==> src/rtl/opcode_encoder_pkg.sv <==
// Shared types and prefix map for the opcode encoder: opcode class, class prefixes, FSM states.
package opcode_enc_pkg;

    typedef enum logic [1:0] {
        ALU = 2'd0,
        LD  = 2'd1,
        ST  = 2'd2,
        BR  = 2'd3
    } op_class_e;

    localparam logic [4:0] PREFIX_ALU = 5'b11011;
    localparam logic [4:0] PREFIX_LD  = 5'b01011;
    localparam logic [4:0] PREFIX_ST  = 5'b10010;
    localparam logic [4:0] PREFIX_BR  = 5'b00111;

    typedef enum logic [0:0] {
        IDLE  = 1'b0,
        BURST = 1'b1
    } state_e;

    function automatic logic [4:0] class_prefix(input op_class_e cls);
        logic [4:0] prefix;
        case (cls)
            ALU:     prefix = PREFIX_ALU;
            LD:      prefix = PREFIX_LD;
            ST:      prefix = PREFIX_ST;
            default: prefix = PREFIX_BR;
        endcase
        return prefix;
    endfunction

endpackage

==> src/rtl/opcode_encoder_out_stage.sv <==
// Opcode output holding register: loads a new opcode, holds it under backpressure, clears after the final handshake.
// Optional even-parity output is enabled by OPCODE_ENCODER_PARITY_EN.
module opcode_out_stage #(
    parameter int DATA_W = 8
) (
    input  logic              clk,
    input  logic              rst_n,
    input  logic              load,
    input  logic [DATA_W-1:0] load_data,
    input  logic              load_last,
    input  logic              clear,
    output logic              op_valid,
    output logic [DATA_W-1:0] op_data,
`ifdef OPCODE_ENCODER_PARITY_EN
    output logic              op_parity,
`endif
    output logic              op_last
);

    // Load has priority so a new opcode can replace the one just handshaken in the same cycle.
    always_ff @(posedge clk or negedge rst_n) begin
        if (!rst_n) begin
            op_valid <= 1'b0;
            op_data  <= '0;
            op_last  <= 1'b0;
        end else if (load) begin
            op_valid <= 1'b1;
            op_data  <= load_data;
            op_last  <= load_last;
        end else if (clear) begin
            op_valid <= 1'b0;
            op_last  <= 1'b0;
        end
    end

`ifdef OPCODE_ENCODER_PARITY_EN
    always_ff @(posedge clk or negedge rst_n) begin
        if (!rst_n) begin
            op_parity <= 1'b0;
        end else if (load) begin
            op_parity <= ^load_data;
        end
    end
`endif

endmodule

==> src/rtl/opcode_encoder.sv <==
// Command-to-opcode generator: turns {class, field, repeat} commands into bursts of {prefix, field} opcodes.
// Define OPCODE_ENCODER_PARITY_EN to add the op_parity output.
module opcode_encoder
    import opcode_enc_pkg::*;
#(
    parameter int FIELD_W  = 3,
    parameter int PREFIX_W = 5,
    parameter int REP_W    = 4,
    parameter int CNT_W    = 16
) (
    input  logic                         clk,
    input  logic                         rst_n,
    input  logic                         cmd_valid,
    output logic                         cmd_ready,
    input  logic [1:0]                   cmd_class,
    input  logic [FIELD_W-1:0]           cmd_field,
    input  logic [REP_W-1:0]             cmd_repeat,
    output logic                         op_valid,
    input  logic                         op_ready,
    output logic [PREFIX_W+FIELD_W-1:0]  op_data,
    output logic                         op_last,
`ifdef OPCODE_ENCODER_PARITY_EN
    output logic                         op_parity,
`endif
    output logic [CNT_W-1:0]             op_count
);

    localparam int DATA_W = PREFIX_W + FIELD_W;

    state_e            state;
    logic [REP_W-1:0]  remaining;
    logic              accept;
    logic              op_hs;
    logic              load;
    logic              load_last;
    logic              clear;
    logic [DATA_W-1:0] load_data;
    logic [PREFIX_W-1:0] cmd_prefix;

    // Both streams transfer on the cycle where valid && ready; a producer holds its payload until then.
    assign cmd_ready  = (state == IDLE) && (!op_valid || op_ready);
    assign accept     = cmd_valid && cmd_ready;
    assign op_hs      = op_valid && op_ready;
    assign cmd_prefix = PREFIX_W'(class_prefix(op_class_e'(cmd_class)));

    always_comb begin
        load      = 1'b0;
        load_last = 1'b0;
        clear     = 1'b0;
        load_data = '0;
        if (accept) begin
            load      = 1'b1;
            load_data = {cmd_prefix, cmd_field};
            load_last = (cmd_repeat == '0);
        end else if (state == BURST && op_hs) begin
            // Prefix is reused from the held opcode; only the low field steps and wraps.
            load      = 1'b1;
            load_data = {op_data[DATA_W-1:FIELD_W], op_data[FIELD_W-1:0] + FIELD_W'(1)};
            load_last = (remaining == REP_W'(1));
        end else if (op_hs) begin
            clear = 1'b1;
        end
    end

    always_ff @(posedge clk or negedge rst_n) begin
        if (!rst_n) begin
            state     <= IDLE;
            remaining <= '0;
        end else if (accept) begin
            remaining <= cmd_repeat;
            state     <= (cmd_repeat != '0) ? BURST : IDLE;
        end else if (state == BURST && op_hs) begin
            remaining <= remaining - REP_W'(1);
            if (remaining == REP_W'(1)) begin
                state <= IDLE;
            end
        end
    end

    always_ff @(posedge clk or negedge rst_n) begin
        if (!rst_n) begin
            op_count <= '0;
        end else if (op_hs) begin
            op_count <= op_count + CNT_W'(1);
        end
    end

    opcode_out_stage #(
        .DATA_W (DATA_W)
    ) u_out_stage (
        .clk       (clk),
        .rst_n     (rst_n),
        .load      (load),
        .load_data (load_data),
        .load_last (load_last),
        .clear     (clear),
        .op_valid  (op_valid),
        .op_data   (op_data),
`ifdef OPCODE_ENCODER_PARITY_EN
        .op_parity (op_parity),
`endif
        .op_last   (op_last)
    );

endmodule

==> config.mk <==
export PLATFORM = ihp-sg13g2
export DESIGN_NAME = opcode_encoder
export DESIGN_NICKNAME = d
export VERILOG_FILES = /design/src/rtl/opcode_encoder_pkg.sv /design/src/rtl/opcode_encoder_out_stage.sv /design/src/rtl/opcode_encoder.sv
export SDC_FILE = /design/constraint.sdc
export NUM_CORES = 1
export LEC_CHECK = 0
export BUFFER_PORTS_ARGS = -buffer_cell sg13g2_buf_2
export CAP_MARGIN = 0
export CORE_AREA = 25 25 99 102
export DETAILED_ROUTE_END_ITERATION = 12
export DIE_AREA = 0 0 124 127
export PLACE_DENSITY = 0.83
export SLEW_MARGIN = 25
export SYNTH_ARGS = -nofsm -noshare
export SYNTH_HDL_FRONTEND = slang
export SYNTH_SLANG_ARGS = --single-unit
==> constraint.sdc <==
create_clock -name clk -period 1.8 [get_ports clk]
set_clock_uncertainty 0.1 [all_clocks]
set_input_delay 0.09 -clock clk [delete_from_list [all_inputs] [get_ports clk]]
set_output_delay 0.09 -clock clk [all_outputs]
set_load 0.005 [all_outputs]
==> impl_results.md, run 1 <==
* Final min period at approximately 1300 ps
* Root Buffer: buf_4
* Final Hold Fails at 0
* Detailed Place HPWL at 4110 um
* Ys Warns at 1
* Die Span Y at around 130 um
* Largest net degree at the start of global routing at 9
* Chip Width at 124 um
* Kind of critical path: flip-flop to flip-flop
* RSZ-0062 raised after global routing: no
* Number of maximum-capacitance violations at 0
* Share of cells above drive strength 1 at around a quarter
* Endpoints failing setup at 0
* Antenna violations before repair at 0
* Worst path required time at between 1500 and 2000 ps
* Largest area contributor in the netlist: dfrbpq_1
* Max-slew headroom at 87.9%
* Sw Ratio at 23.7%
* Top area cells in the synthesized netlist: dfrbpq_1 (60%), xnor2_1 (7.4%), nand2_1 (5.7%)
* 1st-iter DRT viols at 99
* Max-fanout violation count at 0
* # DRC at 0
* Pint at 1660 uW
* Wire per inst at 26.5 um
* Worst-Skew Late Latency at 220 ps
* Setup crit end kind: flip-flop
* Commonest non-fill, non-tap cell in the layout: buf_2
* Post-synth top flop: dfrbpq_1
* IO Pins at 40
* Share of power burned in the clock network at 15.7%
* Final WL at about 5300 um
* Placed instance area at 2930 sq um
* Synth Instances at about 130
* Worst Tran Pin Value at 304 ps
* Slew Viols, Final at 0
* Max Clk Rate at roughly 0.75 GHz
* Clock sinks at 31
* Tap Count at 0
* Via density at just under 6
* Final #Nets at approximately 210
* Critical Path AT at approximately 1300 ps
* Initial Util at 48.4%
* Max FO, Critical Path at 8
* Post-route cell area at 3230 sq um
* CTS max path bufs at 2
* Most frequent cells in the layout: buf_2 (39), dfrbpq_1 (31), nand2_1 (20), xnor2_1 (13), o21ai_1 (12)
* Post-Syn Nets at 146
* Synthesized area per cell at approximately 19 sq um
* Core ar. at 5270 sq um
* P_sw at just over 500 uW
* LEAKAGE at around 0.15 uW
* Total die area at 15,700 sq um
* Vias at roughly 1.1k
* Yosys reg bits at 31
* First-pass DRT Iterations at 4
* Hold Path Class: input port to flip-flop
* Status: completed
* Gr usage total at 4.80%
* Pwr/cell area at roughly 670 nW/um^2
* Final Cycle Share at 74.2%
* Sequential area share after synthesis at between 50% and 60%
* TritonCTS clock tree: built
* Area delta synth->final at 26.7%
* Routability Congestion at 0.532
* Vias in the first global route at roughly 1.2k
* Antenna Cells at 0
* Top cell type's share of synthesized area at between 50% and 60%
* DRT antenna net count at 0
* Clock slew at reported path FFs at 40 ps
* Num CTS Buffers at 9
* VDD IR max at 6.22 mV
* Seq pwr share at 62.5%
* # fillers at 284
* Logic pwr share at 21.7%
* CP Launch Type: flip-flop
* PortBufs at 39
* Number of buffers added for setup after CTS at 0
* Final TNS setup at 0 ps
* H-tree depth at 3
* Global-route wire length before repair at 8080 um
* Rows at 19
* Synth Cell Area at around 2600 sq um
* Synth unique cells at 26
* Grt ovf at 0
repair_timing:
action / 4_1_cts / 5_1_grt
endpoints found under the hold margin: 15 / 0
hold buffers: 10 / 0
setup endpoints to repair: 0 / 0
gates resized for setup: 0 / 0
power groups by stage:
stage / logic, uW / clock network, uW / registers [uW]
5_1_grt: 534 / 379 / 1380
3_5_place_dp: 466 / 0 / 1370
6_report: 472 / 341 / 1360
4_1_cts: 481 / 351 / 1360
3_3_place_gp: 444 / 0 / 1350
2_1_floorplan: 267 / 0 / 1340
state kept, by name (all words and copies together) (netlist names):
name and count:
op_count 16, remaining 4, state 1, u_out_stage.op_data 8, u_out_stage.op_last 1, u_out_stage.op_valid 1
worst max-delay path, stage by stage, from the launching register on:
cell,delay [ps]
dfrbpq_1,210
buf_1,130
nor2b_1,110
nor2_1,220
buf_1,230
a21o_1,150
a21o_1,70
kinds of logic after synthesis:
group                  share of synthesized area (%)
AO/OA/AOI/OAI                                   7.89
flip-flops                                      59.5
XOR/XNOR                                        9.67
AND/OR/NAND/NOR                                 20.3
buffers and inverters                           2.63
worst paths after layout:
path	cells past startpoint	to	slack (ps)	startpoint
hold / removal	3	op_count[2]$_DFFE_PN0P_	30	op_ready
max in group asynchronous	4	op_count[6]$_DFFE_PN0P_	780	rst_n
setup / recovery	6	remaining[1]$_DFFE_PN0P_	460	u_out_stage.op_valid$_DFFE_PN0P_
min in group asynchronous	2	remaining[0]$_DFFE_PN0P_	360	rst_n
setup reg to reg	6	remaining[1]$_DFFE_PN0P_	460	u_out_stage.op_valid$_DFFE_PN0P_
hold reg to reg	1	op_count[15]$_DFFE_PN0P_	180	op_count[15]$_DFFE_PN0P_
synth_stat cells (2+ instances only):
master / instances
a21o_1: 3
a21oi_1: 2
a22oi_1: 2
and3_1: 2
and4_1: 2
buf_1: 3
dfrbpq_1: 31
inv_1: 4
nand2_1: 20
nand2b_1: 5
nand3_1: 10
nand4_1: 3
nor2_1: 6
nor2b_1: 2
o21ai_1: 12
xnor2_1: 13
xor2_1: 4
per-stage QoR:
stage	utilization, %	instances	hold WS [ps]	total power [uW]	worst slack (ps)
after floorplan	-	133	71.3	1610	564
after global placement	55.6	178	146	1800	534
after detailed placement	55.6	178	161	1830	479
after CTS	61.3	198	27.2	2190	469
after global routing	61.3	198	37.7	2290	344
final	61.3	198	29.8	2170	465
routing by layer:
layer   GRT usage, %  up-vias  wire (um)
Metal1             -      610          -
Metal2          12.8      513       2810
Metal3          7.16       19       2390
Metal4             0        0         54
Metal5             0        -          0
final cells by class:
cell class	count	area, sq um	area share, %
clock inverters	1	5.44	0.168
clock buffers	9	131	4.04
flip-flops and latches	31	1520	47.0
inverters	4	21.8	0.674
repair buffers	59	590	18.2
multi-input cells	94	965	29.9
No activity file was read; power rests on OpenSTA's default activity.
==> inputs of run 2 (changes only) <==
ABC_AREA = 1   (was not set)
PLACE_DENSITY = 0.84   (was 0.83)
clock period = 1.1 ns   (was 1.8 ns; I/O delays follow)
==> run 2 against run 1 <==
Effect of this change:
- the flow now finishes with violations (negative setup slack)
- global-route usage shrank 0.096 points
- register-to-register slack lost 630 ps
- utilization grew 4.5 points
- final cell count grew 17%
- hold slack gained 19 ps
- first-iteration DRC count shrank 15%
- worst setup slack lost 630 ps
- fmax grew 5.9%
- power grew 68%
- critical path type unchanged
- largest cell class unchanged
==> impl_results.md, run 2 <==
* Kind of critical path: flip-flop to flip-flop
* Area delta synth->final at 39.8%
* DR WL Metal4 at about 9 um
* Most frequent cells in the layout: buf_2 (41), buf_1 (33), dfrbpq_1 (29), inv_1 (17), nand2_1 (16)
* First-pass DRT Iterations at 4
* Top cell type's share of synthesized area at 61.2%
* Yosys reg bits at 31
* Delay-heaviest family, CP: simple AND/OR/NAND/NOR gates
* Root Buffer: buf_4
* Largest area contributor in the netlist: dfrbpq_1
* Setup crit start: u_out_stage.op_valid$_DFFE_PN0P_
* Metal3 Use GR at 7.58%
* Hold slack at 48.9 ps
* Slew Viols, Final at 0
* Ys Warns at 1
* Mux contribution to synthesized area at 0%
* Busiest grt layer: Metal2
* Final #Nets at 241
* VDD IR max at 6.86 mV
* Synthesized area per cell at 18.1 sq um
* Final WS setup at -161 ps
* Sequential Area at 1520 sq um
* Max Clk Rate at 0.793 GHz
* Initial Util at 47.1%
* Util after Layout at 65.8%
* Slowest-stage cell, CP: dfrbpq_2
* Detailed Place HPWL at 3850 um
* Worst Tran Pin Value at 212 ps
* Vias at 1,185
* IO Pins at 40
* Total die area at 15,700 sq um
* Cell Chain, Critical Path: nand3_1 > nor2_2 > nand4_1 > nor3_2 > nand3_1 > nor3_2 > nor2b_1 > nor2_1
* Final min period at 1260 ps
* LEAKAGE at around 0.14 uW
* Tap Count at 0
* H-tree depth at 3
* Gr usage total at 4.70%
* Antenna violations before repair at 0
* Synth Cell Area at 2480 sq um
* Length of routed wiring on Metal2 at approximately 2700 um
* Final Hold Fails at 0
* Hold Crit Start: cmd_valid
* Sequential area share after synthesis at 61.2%
* Compound-Gate Fraction of Synth Area at under 10%
* Post-Syn Nets at 150
* Core ar. at between 5000 and 6000 sq um
* Commonest non-fill, non-tap cell in the layout: buf_2
* Routability Congestion at 0.521
* Synth unique cells at 19
* Top area cells in the synthesized netlist: dfrbpq_1 (61%), xnor2_1 (5.8%), nand2_1 (5.3%)
* RSZ-0062 raised after global routing: yes
* Setup crit end kind: flip-flop
* Clock sinks at 31
* Worst-Skew Late Latency at 220 ps
* Crit-path max cell delay at roughly 180 ps
* Largest registers: op_count (16), u_out_stage.op_data (8), remaining (4)
* Vias in the first global route at 1,290
* Metal4 usage at 0%
* Num CTS Buffers at 9
* Synth cell count leaders: dfrbpq_1 (31), inv_1 (18), nand2_1 (18)
* Largest family of logic cells by synthesized area: simple AND/OR/NAND/NOR gates
* Pwr/cell area at about 1100 nW/um^2
* Area of the multi-input gates at 898 sq um
* Post-synth top flop: dfrbpq_1
* Status: finished, violations left
* DRT antenna net count at 0
* Die Span Y at 127 um
* GR Util Metal2 at 11.7%
* Endpoints failing setup at 7
* Reg with most FFs: op_count
* # fillers at 247
* FF-to-FF Start: u_out_stage.op_valid$_DFFE_PN0P_
* Hold Path Class: input port to flip-flop
* TritonCTS clock tree: built
* CTS max path bufs at 2
* Grt ovf at 0
* Chip Width at 124 um
* CP bufs+invs at 0
* Simple-Gate Fraction of Synth Area at around a fifth
* Global-route wire length before repair at roughly 7900 um
* Largest net degree at the start of global routing at 9
* Final Cycle Share at 115%
* Max-slew headroom at 91.6%
* Critical Path AT at 1260 ps
* Via density at 5.11
* Share of cells above drive strength 1 at roughly 29%
* Largest register FFs at 16
* Max FO, Critical Path at 3
* # DRC at 0
* Rows at 19
* CP Launch Type: flip-flop
* Max-fanout violation count at 0
* Failing checks: negative setup slack
* Count leader, synth: dfrbpq_1
* Final WL at between 5000 and 6000 um
* Wire per inst at ~22 um
* XOR/XNOR Fraction of Synth Area at between 7 and 8%
* Clock slew at reported path FFs at 40 ps
* Routed wl Metal3 at 2300 um
* Worst path required time at between 1000 and 1500 ps
* PortBufs at 39
* Synth Instances at 137
* Number of maximum-capacitance violations at 0
* 1st-iter DRT viols at 84
* Antenna Cells at 0
## run 2: cell types whose count changed after synthesis, sizes merged, moves of 3 or more
cell	delta
a21o	-3
a21oi	+3
buf	-3
inv	+14
nor2	+3
nor3	+4
xnor2	-3
## run 2: worst paths after layout
path	end	slack, ps	cells after the start
min in group asynchronous	op_count[13]$_DFFE_PN0P_	330	2
min	u_out_stage.op_data[4]$_DFFE_PN0P_	50	4
max	op_count[15]$_DFFE_PN0P_	-160	8
max reg2reg	op_count[15]$_DFFE_PN0P_	-160	8
min reg2reg	op_count[8]$_DFFE_PN0P_	190	1
max in group asynchronous	op_count[7]$_DFFE_PN0P_	300	3
## run 2: repair_timing
action / CTS / global route
setup buffers: 5 / 3
hold endpoints to repair: 14 / 0
endpoints found under the setup margin: 10 / 21
hold buffers: 10 / 0
pin swaps: 5 / 5
resized for setup: 8 / 5
## run 2: kinds of logic (layout without fill, tap and decap cells)
family,count (synthesis),in the layout
simple gates,55,55
flops,31,31
compound gates,19,19
buf+inv,19,114
xor+xnor,13,13
## run 2: cell type report
cell class | count | share of cell area, %
clock inverters | 1 | 0.157
flip-flops and latches | 31 | 43.9
inverters | 18 | 2.93
repair buffers | 81 | 22.4
multi-input cells | 87 | 25.9
clock buffers | 14 | 4.81
## run 2: report_power, final
group	internal, uW	switching (uW)
clock	352	269
sequential	2000	121
combinational	458	451
## run 2: metrics by stage
step                      instances  instance area, sq um  total power [uW]  setup TNS [ps]  setup slack [ps]
after detailed placement        202                  3040              2970            -704              -162
after global placement          202                  3040              2950            -645              -151
final                           232                  3470              3650            -759              -161
after global routing            232                  3470              3880           -1590              -274
after floorplan                 137                  2500              2530            -969              -221
after CTS                       231                  3440              3660            -786              -153
## run 2: tightest hold or removal path: cells and delay by family
kind                   cells  cell delay, ps
AND/OR/NAND/NOR            2             100
buffers and inverters      2             170
## run 2: metal layers
metal	vias to the layer above	part of all wire [%]
Metal2	515	54
Metal1	666	-
Metal3	4	46
Metal5	-	0
Metal4	0	0.18
==> inputs of run 3 (changes only) <==
REMOVE_ABC_BUFFERS = 1   (was not set)
SETUP_SLACK_MARGIN = 0.4   (was not set)
==> run 3 against run 2 <==
Effect of this change:
- the flow still finishes with violations (negative setup slack)
- clock-buffer cell count down 5
- clock power down 8.7%
- sequential cell count unchanged
- sequential power about the same
- combinational power up 27%
- register-to-register slack about the same
- sequential share of layout area down 2.4 points
- critical path type unchanged
- largest cell class unchanged
- via count up 8.6%
- hold slack worse by 37 ps
- final cell count up 4.7%
- first-iteration DRC count down 38%
==> impl_results.md, run 3 (synthesized netlist as in run 2, its figures left out) <==
* Final min period at 1280 ps
* Tap Count at 0
* DRT antenna net count at 0
* Antenna violations before repair at 0
* Largest net degree at the start of global routing at 9
* Share of cells above drive strength 1 at 40.3%
* Kind of critical path: flip-flop to flip-flop
* Total die area at ~16,000 sq um
* CP Launch Type: flip-flop
* Worst Tran Pin Value at 224 ps
* FF-to-FF setup slack at -180 ps
* GR Util Metal2 at 13.5%
* VDD IR max at 11.5 mV
* Metal4 usage at 0.238%
* Overall power at 3870 uW
* Clock sinks at 31
* # DRC at 0
* Via density at between 5 and 6
* Max FO, Critical Path at 3
* Most frequent cells in the layout: buf_2 (45), buf_1 (32), inv_1 (17), nand2_1 (16), dfrbpq_2 (16)
* Slowest-stage cell, CP: dfrbpq_1
* Sequential Area at 1550 sq um
* Failing checks: negative setup slack
* IO Pins at 40
* H-tree depth at 3
* Crit-path max cell delay at 190 ps
* Vias at 1,287
* Max Clk Rate at 0.784 GHz
* Number of maximum-capacitance violations at 0
* Max-fanout violation count at 0
* Core ar. at 5270 sq um
* Grt ovf at 0
* Pwr/cell area at 1040 nW/um^2
* 1st-iter DRT viols at 52
* Detailed Place HPWL at 3950 um
* Antenna Cells at 0
* Reg with most FFs: op_count
* Rows at 19
* Setup crit end kind: flip-flop
* Final Cycle Share at 116%
* Vias in the first global route at 1,343
* Largest registers: op_count (16), u_out_stage.op_data (8), remaining (4)
* First-pass DRT Iterations at 4
* Num CTS Buffers at 9
* Slew Viols, Final at 0
* Cell Chain, Critical Path: nand3_1 > nor2_2 > nand4_1 > nor3_2 > nand3_1 > nor3_2 > nor2b_1 > nor2_1
* Largest register FFs at 16
* Critical Path AT at ~1300 ps
* Final WL at 5580 um
* LEAKAGE at 0.124 uW
* TritonCTS clock tree: built
* Post-Place Cells at 203
* Clock slew at reported path FFs at 40 ps
* Die Span Y at around 130 um
* Final TNS setup at -893 ps
* Gr usage total at 5.16%
* Worst path required time at 1090 ps
* RSZ-0062 raised after global routing: yes
* Status: finished, violations left
* Routability Congestion at 0.512
* Chip Width at 124 um
* Max-slew headroom at 91.1%
* Area delta synth->final at 50.4%
* Post-Layout Cell Count at roughly 240
* CTS max path bufs at 2
* Worst-Skew Late Latency at 220 ps
* Global-route wire length before repair at about 8800 um
* Initial Util at around 47%
* Root Buffer: buf_4
* # fillers at 252
* Final Hold Fails at 0
* Hold Path Class: input port to flip-flop
* Wire per inst at between 20 and 25 um
* Area of the multi-input gates at roughly 920 sq um
* Busiest grt layer: Metal2
* Final #Nets at approximately 260
* Final WS setup at -175 ps
* Endpoints failing setup at 7
* Metal3 Use GR at between 7 and 8%
* PortBufs at 39
* Commonest non-fill, non-tap cell in the layout: buf_2
==> run 3: worst max-delay path: cells and delay by family, from the launching register on <==
| family | cells | cell delay [ps] |
|---|---|---|
| AND/OR/NAND/NOR | 8 | 860 |
| flip-flops | 1 | 190 |
==> run 3: through the flow <==
step           instance area, sq um  setup WS, ps  hold WS [ps]  util (%)
2_1_floorplan                  2470          -242          36.5         -
3_3_place_gp                   3050          -116           105      57.8
3_5_place_dp                   3050          -172           110      57.8
4_1_cts                        3620          -147          4.33      68.6
5_1_grt                        3730          -294          28.1      70.8
6_report                       3730          -175          12.2      70.8
==> run 3: layer usage <==
| metal | share of wire, % | routed length, um |
|---|---|---|
| Metal4 | 2.3 | 131 |
| Metal2 | 57 | 3160 |
| Metal3 | 41 | 2280 |
| Metal5 | 0 | 0 |
==> run 3: layout make-up <==
type | count | area share [%]
inverters | 18 | 2.72
clock inverters | 1 | 0.146
flip-flops and latches | 31 | 41.5
multi-input cells | 87 | 24.6
repair buffers | 97 | 27.6
clock buffers | 9 | 3.50
==> run 3: power breakdown <==
group	internal (uW)	switching, uW
clock	301	267
combinational	639	515
sequential	2020	131
total	2960	914
==> run 3: worst paths after layout <==
path | from | endpoint | depth (start not counted)
setup reg to reg | u_out_stage.op_valid$_DFFE_PN0P_ | op_count[15]$_DFFE_PN0P_ | 8
hold / removal | cmd_repeat[3] | u_out_stage.op_last$_DFFE_PN0P_ | 4
setup / recovery | u_out_stage.op_valid$_DFFE_PN0P_ | op_count[15]$_DFFE_PN0P_ | 8
min in group asynchronous | rst_n | u_out_stage.op_data[6]$_DFFE_PN0P_ | 2
max in group asynchronous | rst_n | u_out_stage.op_data[2]$_DFFE_PN0P_ | 2
hold reg to reg | op_count[8]$_DFFE_PN0P_ | op_count[8]$_DFFE_PN0P_ | 1
==> run 3: what timing repair did <==
action	in CTS	in global routing
hold buffers	10	0
setup buffers	15	5
resized for setup	37	16
pin swaps	8	4
endpoints found under the hold margin	13	0
endpoints found under the setup margin	44	50
